===== src/rtl/apb_manager.sv =====
// APB manager: bridges a simple generic-bus requester onto an APB bus.
// A request accepted in IDLE is address-decoded into one of PrphNum
// subordinate regions and then driven through the SETUP and ACCESS phases.
// Optional feature macro: APB_MANAGER_TIMEOUT_EN adds an ACCESS-phase
// watchdog that ends a stalled transfer with an error after TimeoutCycles.
module apb_manager #(
    parameter int                   DataWidth     = 32,
    parameter int                   AddrWidth     = 32,
    parameter int                   ProtWidth     = 4,
    parameter int                   PrphNum       = 2,
    parameter logic [AddrWidth-1:0] BaseAddr      = 'h100,
    parameter int                   RegionBits    = 8,
    parameter int                   TimeoutCycles = 16
) (
    input  logic                     clk,
    input  logic                     nReset,
    input  logic                     req_wEn,
    input  logic                     req_rEn,
    input  logic [AddrWidth-1:0]     req_addr,
    input  logic [DataWidth-1:0]     req_wData,
    input  logic [DataWidth/8-1:0]   req_wStrb,
    input  logic [ProtWidth-1:0]     req_prot,
    output logic [DataWidth-1:0]     req_rData,
    output logic                     req_error,
    output logic                     req_busy,
    output logic                     bus_write,
    output logic                     bus_enable,
    output logic [AddrWidth-1:0]     bus_addr,
    output logic [DataWidth-1:0]     bus_wData,
    output logic [DataWidth/8-1:0]   bus_strb,
    output logic [ProtWidth-1:0]     bus_prot,
    output logic [PrphNum-1:0]       bus_selectors,
    input  logic [DataWidth-1:0]     bus_rData,
    input  logic                     bus_subError,
    input  logic                     bus_ready
);

    localparam int StrbWidth = DataWidth / 8;

    typedef enum logic [1:0] {
        IDLE,
        SETUP,
        ACCESS
    } state_t;

    state_t r_state;
    state_t w_stateNext;

    logic [DataWidth-1:0] r_rData;
    logic                 r_error;
    logic                 r_busy;
    logic                 r_write;
    logic                 r_enable;
    logic [AddrWidth-1:0] r_addr;
    logic [DataWidth-1:0] r_wData;
    logic [StrbWidth-1:0] r_strb;
    logic [ProtWidth-1:0] r_prot;
    logic [PrphNum-1:0]   r_sel;

    logic [DataWidth-1:0] w_rDataNext;
    logic                 w_errorNext;
    logic                 w_busyNext;
    logic                 w_writeNext;
    logic                 w_enableNext;
    logic [AddrWidth-1:0] w_addrNext;
    logic [DataWidth-1:0] w_wDataNext;
    logic [StrbWidth-1:0] w_strbNext;
    logic [ProtWidth-1:0] w_protNext;
    logic [PrphNum-1:0]   w_selNext;

    logic [AddrWidth-1:0] w_offset;
    logic [AddrWidth-1:0] w_idx;
    logic                 w_decErr;
    logic [PrphNum-1:0]   w_sel;
    logic                 w_oneReq;
    logic                 w_bothReq;

`ifdef APB_MANAGER_TIMEOUT_EN
    localparam int CntWidth = $clog2(TimeoutCycles + 1);
    logic [CntWidth-1:0] r_cnt;
    logic [CntWidth-1:0] w_cntNext;
`endif

    assign w_oneReq  = req_wEn ^ req_rEn;
    assign w_bothReq = req_wEn & req_rEn;

    // Decode the incoming address into a one-hot subordinate select
    // (addresses below the base or beyond the last region are errors).
    always_comb begin
        w_offset = req_addr - BaseAddr;
        w_idx    = w_offset >> RegionBits;
        w_decErr = (req_addr < BaseAddr) || (w_idx >= AddrWidth'(PrphNum));
        w_sel    = '0;
        for (int i = 0; i < PrphNum; i++) begin
            w_sel[i] = (w_idx == AddrWidth'(i));
        end
    end

    // Next-state and next-output logic; error is a pulse, so it defaults low.
    always_comb begin
        w_stateNext  = r_state;
        w_rDataNext  = r_rData;
        w_errorNext  = 1'b0;
        w_busyNext   = r_busy;
        w_writeNext  = r_write;
        w_enableNext = r_enable;
        w_addrNext   = r_addr;
        w_wDataNext  = r_wData;
        w_strbNext   = r_strb;
        w_protNext   = r_prot;
        w_selNext    = r_sel;
`ifdef APB_MANAGER_TIMEOUT_EN
        w_cntNext    = r_cnt;
`endif
        case (r_state)
            IDLE: begin
                w_busyNext   = 1'b0;
                w_enableNext = 1'b0;
                w_selNext    = '0;
                if (w_bothReq) begin
                    w_errorNext = 1'b1;
                end else if (w_oneReq) begin
                    if (w_decErr) begin
                        w_errorNext = 1'b1;
                    end else begin
                        w_addrNext  = req_addr;
                        w_wDataNext = req_wData;
                        w_strbNext  = req_wEn ? req_wStrb : '0;
                        w_protNext  = req_prot;
                        w_writeNext = req_wEn;
                        w_selNext   = w_sel;
                        w_busyNext  = 1'b1;
                        w_stateNext = SETUP;
                    end
                end
            end
            SETUP: begin
                w_enableNext = 1'b1;
                w_stateNext  = ACCESS;
`ifdef APB_MANAGER_TIMEOUT_EN
                w_cntNext    = '0;
`endif
            end
            ACCESS: begin
                if (bus_ready) begin
                    if (!r_write) begin
                        w_rDataNext = bus_rData;
                    end
                    w_errorNext  = bus_subError;
                    w_busyNext   = 1'b0;
                    w_selNext    = '0;
                    w_enableNext = 1'b0;
                    w_stateNext  = IDLE;
                end
`ifdef APB_MANAGER_TIMEOUT_EN
                else if (r_cnt == CntWidth'(TimeoutCycles - 1)) begin
                    w_errorNext  = 1'b1;
                    w_busyNext   = 1'b0;
                    w_selNext    = '0;
                    w_enableNext = 1'b0;
                    w_stateNext  = IDLE;
                end else begin
                    w_cntNext = r_cnt + 1'b1;
                end
`endif
            end
            default: begin
                w_stateNext = IDLE;
            end
        endcase
    end

    // State register.
    always_ff @(posedge clk) begin
        if (nReset) begin
            r_state <= IDLE;
        end else begin
            r_state <= w_stateNext;
        end
    end

    // Registered requester response and APB request outputs.
    always_ff @(posedge clk) begin
        if (nReset) begin
            r_rData  <= '0;
            r_error  <= 1'b0;
            r_busy   <= 1'b0;
            r_write  <= 1'b0;
            r_enable <= 1'b0;
            r_addr   <= '0;
            r_wData  <= '0;
            r_strb   <= '0;
            r_prot   <= '0;
            r_sel    <= '0;
        end else begin
            r_rData  <= w_rDataNext;
            r_error  <= w_errorNext;
            r_busy   <= w_busyNext;
            r_write  <= w_writeNext;
            r_enable <= w_enableNext;
            r_addr   <= w_addrNext;
            r_wData  <= w_wDataNext;
            r_strb   <= w_strbNext;
            r_prot   <= w_protNext;
            r_sel    <= w_selNext;
        end
    end

`ifdef APB_MANAGER_TIMEOUT_EN
    // ACCESS-phase cycle counter for the watchdog.
    always_ff @(posedge clk) begin
        if (nReset) begin
            r_cnt <= '0;
        end else begin
            r_cnt <= w_cntNext;
        end
    end
`endif

    assign req_rData     = r_rData;
    assign req_error     = r_error;
    assign req_busy      = r_busy;
    assign bus_write     = r_write;
    assign bus_enable    = r_enable;
    assign bus_addr      = r_addr;
    assign bus_wData     = r_wData;
    assign bus_strb      = r_strb;
    assign bus_prot      = r_prot;
    assign bus_selectors = r_sel;

endmodule


===== config.mk =====
export PLATFORM = asap7
export DESIGN_NAME = apb_manager
export DESIGN_NICKNAME = d
export VERILOG_FILES = /design/src/rtl/apb_manager.sv
export SDC_FILE = /design/constraint.sdc
export NUM_CORES = 1
export LEC_CHECK = 0
export BUFFER_PORTS_ARGS = -buffer_cell BUFx4_ASAP7_75t_R
export CAP_MARGIN = 20
export CORE_MARGIN = 0.5
export CORE_UTILIZATION = 46
export CORNER = BC
export DETAILED_ROUTE_END_ITERATION = 10
export PLACE_DENSITY = 0.78
export SLEW_MARGIN = 20
export SYNTH_ARGS = -nofsm -noshare
export SYNTH_HDL_FRONTEND = slang
export SYNTH_SLANG_ARGS = --single-unit

===== constraint.sdc =====
# times in ps, capacitances in fF
create_clock -name clk -period 230 [get_ports clk]
set_input_delay 0 -clock clk [delete_from_list [all_inputs] [get_ports clk]]
set_output_delay 0 -clock clk [all_outputs]
set_load 5 [all_outputs]

## After elaboration in Yosys (flattened, before gate mapping)

Index checks and enable logic that the tools add are counted.

| word-level totals | value |
|---|---|
| memories kept | 0 |
| bits in latches | 0 |
| logic and storage cells | 57 |
| output and inout port bits | 110 |
| memory bits (writable) | 0 |
| register bits | 112 |
| input port bits | 110 |
| bits in read-only memories | 0 |

| operators by class | value |
|---|---|
| $mul | 0 |
| shift operators | 0 |
| order comparisons | 2 |
| mux-type cells | 21 |
| reduce and logical (&&, ||, !) cells | 10 |
| add/sub/neg operators | 1 |
| equal/unequal tests | 7 |
| div/mod/pow operators | 0 |
| bitwise operators | 5 |

Operator list:

| operator | number |
|---|---|
| 32-bit logical NOT | 1 |
| 32-bit by 9-bit < comparator with 1-bit output (second input constant) | 1 |
| 32-bit by 9-bit subtractor with 32-bit output (second input constant) | 1 |
| 24-bit by 1-bit == test with 1-bit output (second input constant) | 1 |
| 24-bit by 2-bit greater-or-equal comparator with 1-bit output (second input constant) | 1 |
| 2-bit two-way mux | 7 |
| 1-bit two-way mux | 8 |
| 2-bit != test (second input constant) | 4 |
| 4-bit AND reduction | 2 |
| 2-bit one-hot mux with 3 select lines | 1 |
| 4-bit two-way mux | 1 |
| 1-bit one-hot mux with 2 select lines | 2 |
| 2-bit one-hot mux with 2 select lines | 1 |
| 2-bit AND reduction | 2 |
| 1-bit NOT | 3 |
| 1-bit one-hot mux with 3 select lines | 1 |
| 3-bit AND reduction | 1 |
| 3-bit nonzero test | 1 |
| 2-bit by 1-bit == test with 1-bit output (second input constant) | 1 |
| 2-bit == test (second input constant) | 1 |
| 2-bit logical NOT | 1 |
| 2-bit nonzero test | 1 |
| 1-bit AND | 1 |
| 1-bit logical OR | 1 |
| 1-bit bitwise XOR | 1 |

## Longest topological paths before layout

Gate-level depths: netlist of the first run.

| logic depth | value |
|---|---|
| depth after elaboration | 7 |
| depth in mapped cells | 9 |
| gate-level depth less buffers | 7 |

## Least setup slack after synthesis of the first run

OpenSTA, ideal clock, no wires.

| path | value |
|---|---|
| path type | input-to-reg |
| start | input port req_addr[14] |
| end | register r_wData[12] (netlist: bus_wData[12]) |
| setup time | 15.0 ps |
| cell stages on the path | 9 |
| required time | 215.0 ps |
| slack | -14.7 ps |
| arrival | 229.7 ps |
| buffers on the path | 2 |
| path through | OR5x1 > OR4x1 > BUFx6f > OR2x6 > AOI22x1 > AND5x2 > BUFx6f > AND5x1 > AO21x2 |

| on the way | value |
|---|---|
| word-level cells in the longest chain between the ends | 5 |
| elaborated cells between the ends (all ways) | 6 |
| classes of those cells | 1 x add/sub; 2 x order compare; 1 x bitwise; 2 x reduce/logical |

Ends and longest elaborated chain:

| what | RTL line | source |
|---|---|---|
| start, declared | 19 | `input logic [AddrWidth-1:0] req_addr,` |
| 32-bit by 9-bit subtractor with 32-bit output | 90 | `w_offset = req_addr - BaseAddr;` |
| 24-bit by 2-bit greater-or-equal comparator with 1-bit output | 92 | `w_decErr = (req_addr < BaseAddr) \|\| (w_idx >= AddrWidth'(PrphNum));` |
| 1-bit logical OR (*) | 92 |  |
| 1-bit NOT (no source line) (*) | - |  |
| 4-bit AND reduction (no source line) (*) | - |  |
| end signal, assigned | 202 | `r_wData <= w_wDataNext;` |
| end, declared | 55 | `logic [DataWidth-1:0] r_wData;` |

Every way passes the cells marked *; elsewhere a longest branch is shown, timed or not.
A chain may end at the register's enable or synchronous reset.

## Worst setup path in the final report of the first run

| path | value |
|---|---|
| start | input port req_addr[12] |
| end | register r_busy (netlist: req_busy) |

| on the way | value |
|---|---|
| word-level cells in the longest chain between the ends | 7 |
| elaborated cells between the ends (all ways) | 8 |
| classes of those cells | 1 x add/sub; 2 x order compare; 4 x mux; 1 x reduce/logical |

Ends and longest elaborated chain:

| what | RTL line | source |
|---|---|---|
| 32-bit by 9-bit subtractor with 32-bit output | 90 |  |
| 24-bit by 2-bit greater-or-equal comparator with 1-bit output | 92 |  |
| 1-bit logical OR (*) | 92 |  |
| 1-bit two-way mux (*) | 123 | `if (w_decErr) begin` |
| 1-bit two-way mux (*) | 122 | `end else if (w_oneReq) begin` |
| 1-bit two-way mux (*) | 120 | `if (w_bothReq) begin` |
| 1-bit one-hot mux with 2 select lines (*) | 115 | `case (r_state)` |
| end signal, assigned | 198 | `r_busy <= w_busyNext;` |
| end, declared | 51 | `logic r_busy;` |

Marks and branches as above.

==> impl_metrics.json, run 1 <==
{
  "status": "complete, no violations",
  "root_buffer": "BUFx4",
  "synth_nets": 706,
  "skew_ps": 4.00,
  "min-delay-start": "req_wStrb[3]",
  "hold_depth": 5,
  "timing.rr.end": "req_busy",
  "hold_violations": 0,
  "cp_max_fo": 17,
  "syn_inst": 596,
  "die_h_um": 13.9,
  "via_count": 7150,
  "num_antenna_cells": 0,
  "gp_congestion": 0.564,
  "synth_comb_area_leader": "simple AND/OR/NAND/NOR gates",
  "place_ws_ps": -35.1,
  "avgRoutedWirePerCell_um": 1.75,
  "start_util_pct": 46.8,
  "grt_first_pass_wirelength_mm": 3.18,
  "synth-xor-area-share_pct": 1.05,
  "cts_tree": "done",
  "power_density_nw_per_um2": 12200,
  "startpoint": "req_addr[12]",
  "clk_latency_ps": 51,
  "portBuffers": 219,
  "r2r-start": "r_state[1]",
  "ys_seq_elements": 112,
  "drtIter0Drc": 120,
  "cp-start-kind": "input port",
  "min_period_ps": 225,
  "path_clk_slew_ps": 24,
  "overflow": 0,
  "synthToLayoutAreaGrowth_pct": 58.7,
  "synthFlopType": "DFFHQNx1",
  "synthesis.area_um2": 76.0,
  "leakage_uw": 0.0816,
  "tns_ps": 0,
  "drv_slew": 0,
  "htreeDepth": 3,
  "hp-class": "in -> reg",
  "period_share_pct": 97.9,
  "cts_buffers": 9,
  "seq_area_frac_synth_pct": 42.9,
  "finalSetupViolations": 0,
  "setup_ws_ps": 4.94,
  "clockBufferDepth": 2,
  "wirelength_mm": 1.99,
  "grt_setup_unrepaired": "false",
  "core-area_um2": 162,
  "min_to": "bus_strb[3]",
  "dieArea_um2": 192,
  "cts_setup_buffers": 0,
  "fillers": 695,
  "viasPerCell": 6.28,
  "track_usage_pct": 12.5,
  "dpl.hpwl_mm": 1.29,
  "die_w_um": 13.9,
  "synth_compound_area_share_pct": 15.5,
  "synthSimpleGateAreaFrac_pct": 27.8,
  "floorplan.io_pins": 220,
  "reg2reg_depth": 6,
  "cap_viol_max_count": 0,
  "irDropWorstVdd_mv": 4.76,
  "drc": 0,
  "cp-end-kind": "register",
  "fmax_ghz": 4.44,
  "grt_pass1_vias": 7254,
  "required_ps": 273,
  "avgSynthCellArea_um2": 0.128,
  "grt_max_degree": 54,
  "crit_type": "in -> reg",
  "synth_fa_ha_area_share_pct": 0,
  "rows": 47,
  "synth_cell_types": 40,
  "drive_gt1_share_pct": 59.3,
  "drt_first_pass_iters": 4,
  "synthArstFlopShare_pct": 0,
  "max_slew_margin_pct": 73.5,
  "tightest_slew_ps": 84.9,
  "r2r_slack_ps": 27,
  "cts.sinks": 112,
  "drtAntennaViolNets": 0,
  "crit_arrival_ps": 268,
  "synth_warnings": 1,
  "nets": 1149
}
[area by class of cell]
cell class,instances,area [um^2],area share (%)
Clock inverter,4,0.656,0.544
Multi-Input combinational cell,316,34.5,28.6
Sequential cell,112,32.7,27.1
Inverter,119,5.22,4.32
Tap cell,94,2.74,2.27
Clock buffer,12,2.03,1.68
Timing Repair Buffer,481,42.9,35.6
[report_power, final]
| part | internal, uW | total, uW | switching [uW] |
|---|---|---|---|
| combinational | 137 | 220 | 83.5 |
| clock | 256 | 526 | 270 |
| sequential | 729 | 729 | 0.220 |
[per-stage QoR]
stage                     util [%]  instance area (um^2)  std cells  hold slack, ps  power, uW
after global routing          74.3                   121       1138        -0.00573       1500
after detailed placement      62.9                   102        905            20.4        909
after global placement        62.9                   102        905            21.1        908
final                         74.3                   121       1138           0.750       1480
after CTS                     72.9                   118       1106           -17.4       1460
after floorplan                  -                  77.0        596            4.24        822
[critical path, stage by stage]
cell     delay [ps]
BUFx2            11
BUFx4            17
OR5x1            39
OR4x2            42
OAI21x1          13
AND4x2           25
AND5x2           36
BUFx3            18
NAND3x2          11
BUFx6f           22
OAI22x1          12
BUFx2            15
[worst max-delay path by stage]
stage / endpoint / slack, ps / cells past startpoint
after floorplan: bus_wData[10] / -11 / 9
after global placement: bus_wData[10] / -33 / 9
after detailed placement: bus_wData[25] / -35 / 9
after CTS: req_busy / 4 / 12
after global routing: req_busy / 0.3 / 12
final: req_busy / 5 / 12
[metal layers]
metal / routed length (um) / global-route usage, %
M2: 629 / 23.8
M3: 1070 / 28.4
M4: 186 / 3.70
M5: 107 / 4.71
M6: 0 / 0
M7: 0 / 0
[cell usage in the layout (no fill, tap or decap), types with 2 or more instances in the layout]
| cell | n |
|---|---|
| BUFx4 | 228 |
| BUFx2 | 217 |
| INVx1 | 118 |
| DFFHQNx1 | 112 |
| NOR2x1 | 76 |
| AO21x2 | 48 |
| AND5x1 | 42 |
| NAND2x1 | 34 |
| OA211x2 | 33 |
| BUFx3 | 31 |
| BUFx6f | 14 |
| OR4x1 | 8 |
| OR5x1 | 6 |
| AND3x1 | 5 |
| OR2x2 | 5 |
| OR4x2 | 5 |
| OR3x1 | 5 |
| AND4x2 | 5 |
| AND5x2 | 5 |
| OA21x2 | 5 |
| XNOR2x2 | 4 |
| AO21x1 | 4 |
| OAI21x1 | 3 |
| NOR3x1 | 3 |
| OAI22x1 | 3 |
| NAND3x1 | 2 |
| AO31x2 | 2 |
| AOI21x1 | 2 |
| INVx6 | 2 |
| BUFx24 | 2 |
[synthesized netlist by cell type (all sizes together), types with 4 or more instances]
cell	n	area share, %
INV	119	6.8
DFFHQN	112	43
NOR2	76	8.7
AO21	52	6.9
BUF	49	5.8
AND5	47	7.4
NAND2	34	3.9
OA211	33	5.1
OR4	13	1.8
OR2	7	0.96
OR3	6	0.75
OR5	6	0.92
AND3	5	0.58
AND4	5	0.77
OA21	5	0.67
NOR3	4	1.0
XNOR2	4	0.84
[kinds of logic (layout without fill, tap and decap cells)]
logic type,Yosys count,in the layout
xor gates and xnor gates,5,5
DFF,112,112
buffers and inverters,168,616
and+or+nand+nor,207,207
AOI/OAI and AO/OA,104,104
[state kept, by name, indices dropped and copies added, names as in the netlist]
signal / count
bus_addr: 32
bus_enable: 1
bus_prot: 4
bus_selectors: 2
bus_strb: 4
bus_wData: 32
bus_write: 1
r_state: 2
req_busy: 1
req_error: 1
req_rData: 32
[what timing repair did]
item                                   4_1_cts  5_1_grt
setup endpoints to repair                    0        1
resized for setup                            0        1
hold buffers                               185       32
endpoints found under the hold margin       90       20
Note: power is estimated with default switching activity, not from simulation.
==> inputs of run 2 (changes only) <==
--- a/config.mk
+++ b/config.mk
@@ -8,10 +8,9 @@
 export BUFFER_PORTS_ARGS = -buffer_cell BUFx4_ASAP7_75t_R
 export CAP_MARGIN = 20
 export CORE_MARGIN = 0.5
-export CORE_UTILIZATION = 46
+export CORE_UTILIZATION = 35
 export CORNER = BC
 export DETAILED_ROUTE_END_ITERATION = 10
-export PLACE_DENSITY = 0.78
 export SLEW_MARGIN = 20
 export SYNTH_ARGS = -nofsm -noshare
 export SYNTH_HDL_FRONTEND = slang
==> run 2 against run 1 <==
Compared with the run above:
- clock skew grew 0.17 ps
- global-route usage shrank 2.9 points
- non-clock buffer count grew 31
- register-to-register slack lost 7 ps
- combinational power grew 6%
- hold slack gained 1.8 ps
- clock power shrank 17%
- fmax shrank 1.2%
- critical path type unchanged
- flip-flop and latch count is the same
- utilization shrank 17 points
==> impl_metrics.json, run 2 (synthesis results as in run 1) <==
{
  "status": "complete, no violations",
  "placed_area_um2": 103,
  "cp-end-kind": "register",
  "multi_input_area_um2": 34.5,
  "irDropWorstVdd_mv": 3.61,
  "hp-class": "in -> reg",
  "core-area_um2": 214,
  "gp_congestion": 0.548,
  "crit_arrival_ps": 277,
  "reg2reg_depth": 5,
  "r2r-start": "r_state[1]",
  "htreeDepth": 3,
  "r2r_slack_ps": 20,
  "hold_ws_ps": 2.59,
  "floorplan.io_pins": 220,
  "track_usage_pct": 9.62,
  "cts.sinks": 112,
  "skew_ps": 4.17,
  "crit_type": "in -> reg",
  "tightest_slew_ps": 83.1,
  "power_uw": 1400,
  "grt_pass1_vias": 6976,
  "power_density_nw_per_um2": 11400,
  "drc": 0,
  "grt_first_pass_wirelength_mm": 3.14,
  "timing.rr.end": "req_rData[2]",
  "rows": 54,
  "min_to": "bus_wData[4]",
  "layout_commonest_cell": "BUFx2",
  "cp_max_fo": 22,
  "setup_ws_ps": 2.18,
  "hold_violations": 0,
  "drtAntennaViolNets": 0,
  "wl_m2_um": 738,
  "dieArea_um2": 248,
  "min-delay-start": "req_wData[4]",
  "grt_max_degree": 46,
  "synthToLayoutAreaGrowth_pct": 61.7,
  "finalInstanceArea_um2": 123,
  "via_count": 7071,
  "period_share_pct": 99.1,
  "m3_length_mm": 1.01,
  "cp-start-kind": "input port",
  "place_ws_ps": -44.4,
  "overflow": 0,
  "die_w_um": 15.7,
  "path_clk_slew_ps": 24,
  "fillers": 1052,
  "required_ps": 279,
  "start_util_pct": 35.5,
  "avgRoutedWirePerCell_um": 1.69,
  "hold_depth": 5,
  "leakage_uw": 0.0826,
  "drt_first_pass_iters": 3,
  "m4_length_um": 152,
  "drv_slew": 0,
  "drtIter0Drc": 159,
  "fmax_ghz": 4.39,
  "mostFrequentLayoutCells": "243 x BUFx2, 228 x BUFx4, 118 x INVx1",
  "finalSetupViolations": 0,
  "cts_tree": "done",
  "nets": 1180,
  "viasPerCell": 5.98,
  "min_period_ps": 228,
  "cts_buffers": 9,
  "portBuffers": 219,
  "ff_latch_area_um2": 32.7,
  "max_slew_margin_pct": 74.0,
  "dpl.hpwl_mm": 1.37,
  "root_buffer": "BUFx4",
  "cap_viol_max_count": 0,
  "num_antenna_cells": 0,
  "clk_latency_ps": 52,
  "cts_setup_buffers": 0,
  "clockBufferDepth": 2,
  "grt_setup_unrepaired": "false",
  "drive_gt1_share_pct": 60.4,
  "die_h_um": 15.7,
  "wirelength_mm": 2.00
}
## run 2: changes by cell type in the layout (fill, tap and decap cells not counted), sizes merged
cell  change
BUF      +29
INV       +2
## run 2: report_power, final
group | total (uW) | switching [uW] | internal (uW)
logic | 233 | 86.4 | 147
clock network | 435 | 283 | 151
registers | 729 | 0.177 | 729
total | 1400 | 370 | 1030
## run 2: repair_timing
action / 4_1_cts / 5_1_grt
gates resized for setup: 0 / 0
hold endpoints to repair: 90 / 41
hold buffers: 189 / 54
## run 2: layout make-up
type / instances / area share (%)
clock inverters: 6 / 0.747
repair buffers: 512 / 36.9
inverters: 119 / 4.25
clock buffers: 10 / 0.937
multi-input cells: 316 / 28.0
well taps: 108 / 2.56
flip-flops and latches: 112 / 26.6
## run 2: critical path, cell delays in order
cell	delay [ps]
BUFx2	11
BUFx4	17
OR5x1	39
OR4x1	46
OAI21x1	15
AND4x2	26
AND5x2	36
BUFx6f	20
AO31x2	26
BUFx6f	18
NOR2x1	8
## run 2: worst max-delay path by stage
| stage | start | endpoint | slack (ps) | cells after the start |
|---|---|---|---|---|
| 2_1_floorplan | req_addr[10] | bus_wData[10] | -11 | 9 |
| 3_3_place_gp | req_addr[10] | bus_wData[6] | -40 | 9 |
| 3_5_place_dp | req_addr[10] | bus_addr[28] | -44 | 10 |
| 4_1_cts | req_addr[12] | bus_addr[30] | 9 | 11 |
| 5_1_grt | req_addr[12] | bus_addr[13] | 0.9 | 11 |
| 6_report | req_addr[12] | bus_addr[11] | 2 | 11 |
## run 2: through the flow
step           TNS, ps  util (%)  std cells
6_report             0      57.4       1183
5_1_grt              0      57.4       1183
4_1_cts              0      55.6       1129
3_5_place_dp     -2987      48.2        924
3_3_place_gp     -2845      48.2        924
2_1_floorplan     -500         -        596
## run 2: per-layer routing
layer / vias to the layer above / part of all wire [%] / GRT usage, %
M6: 0 / 0 / 0
M3: 433 / 51 / 20.0
M4: 138 / 7.6 / 2.21
M7: - / 0 / 0
M5: 0 / 4.6 / 3.71
M2: 3571 / 37 / 20.8
M1: 2929 / - / -
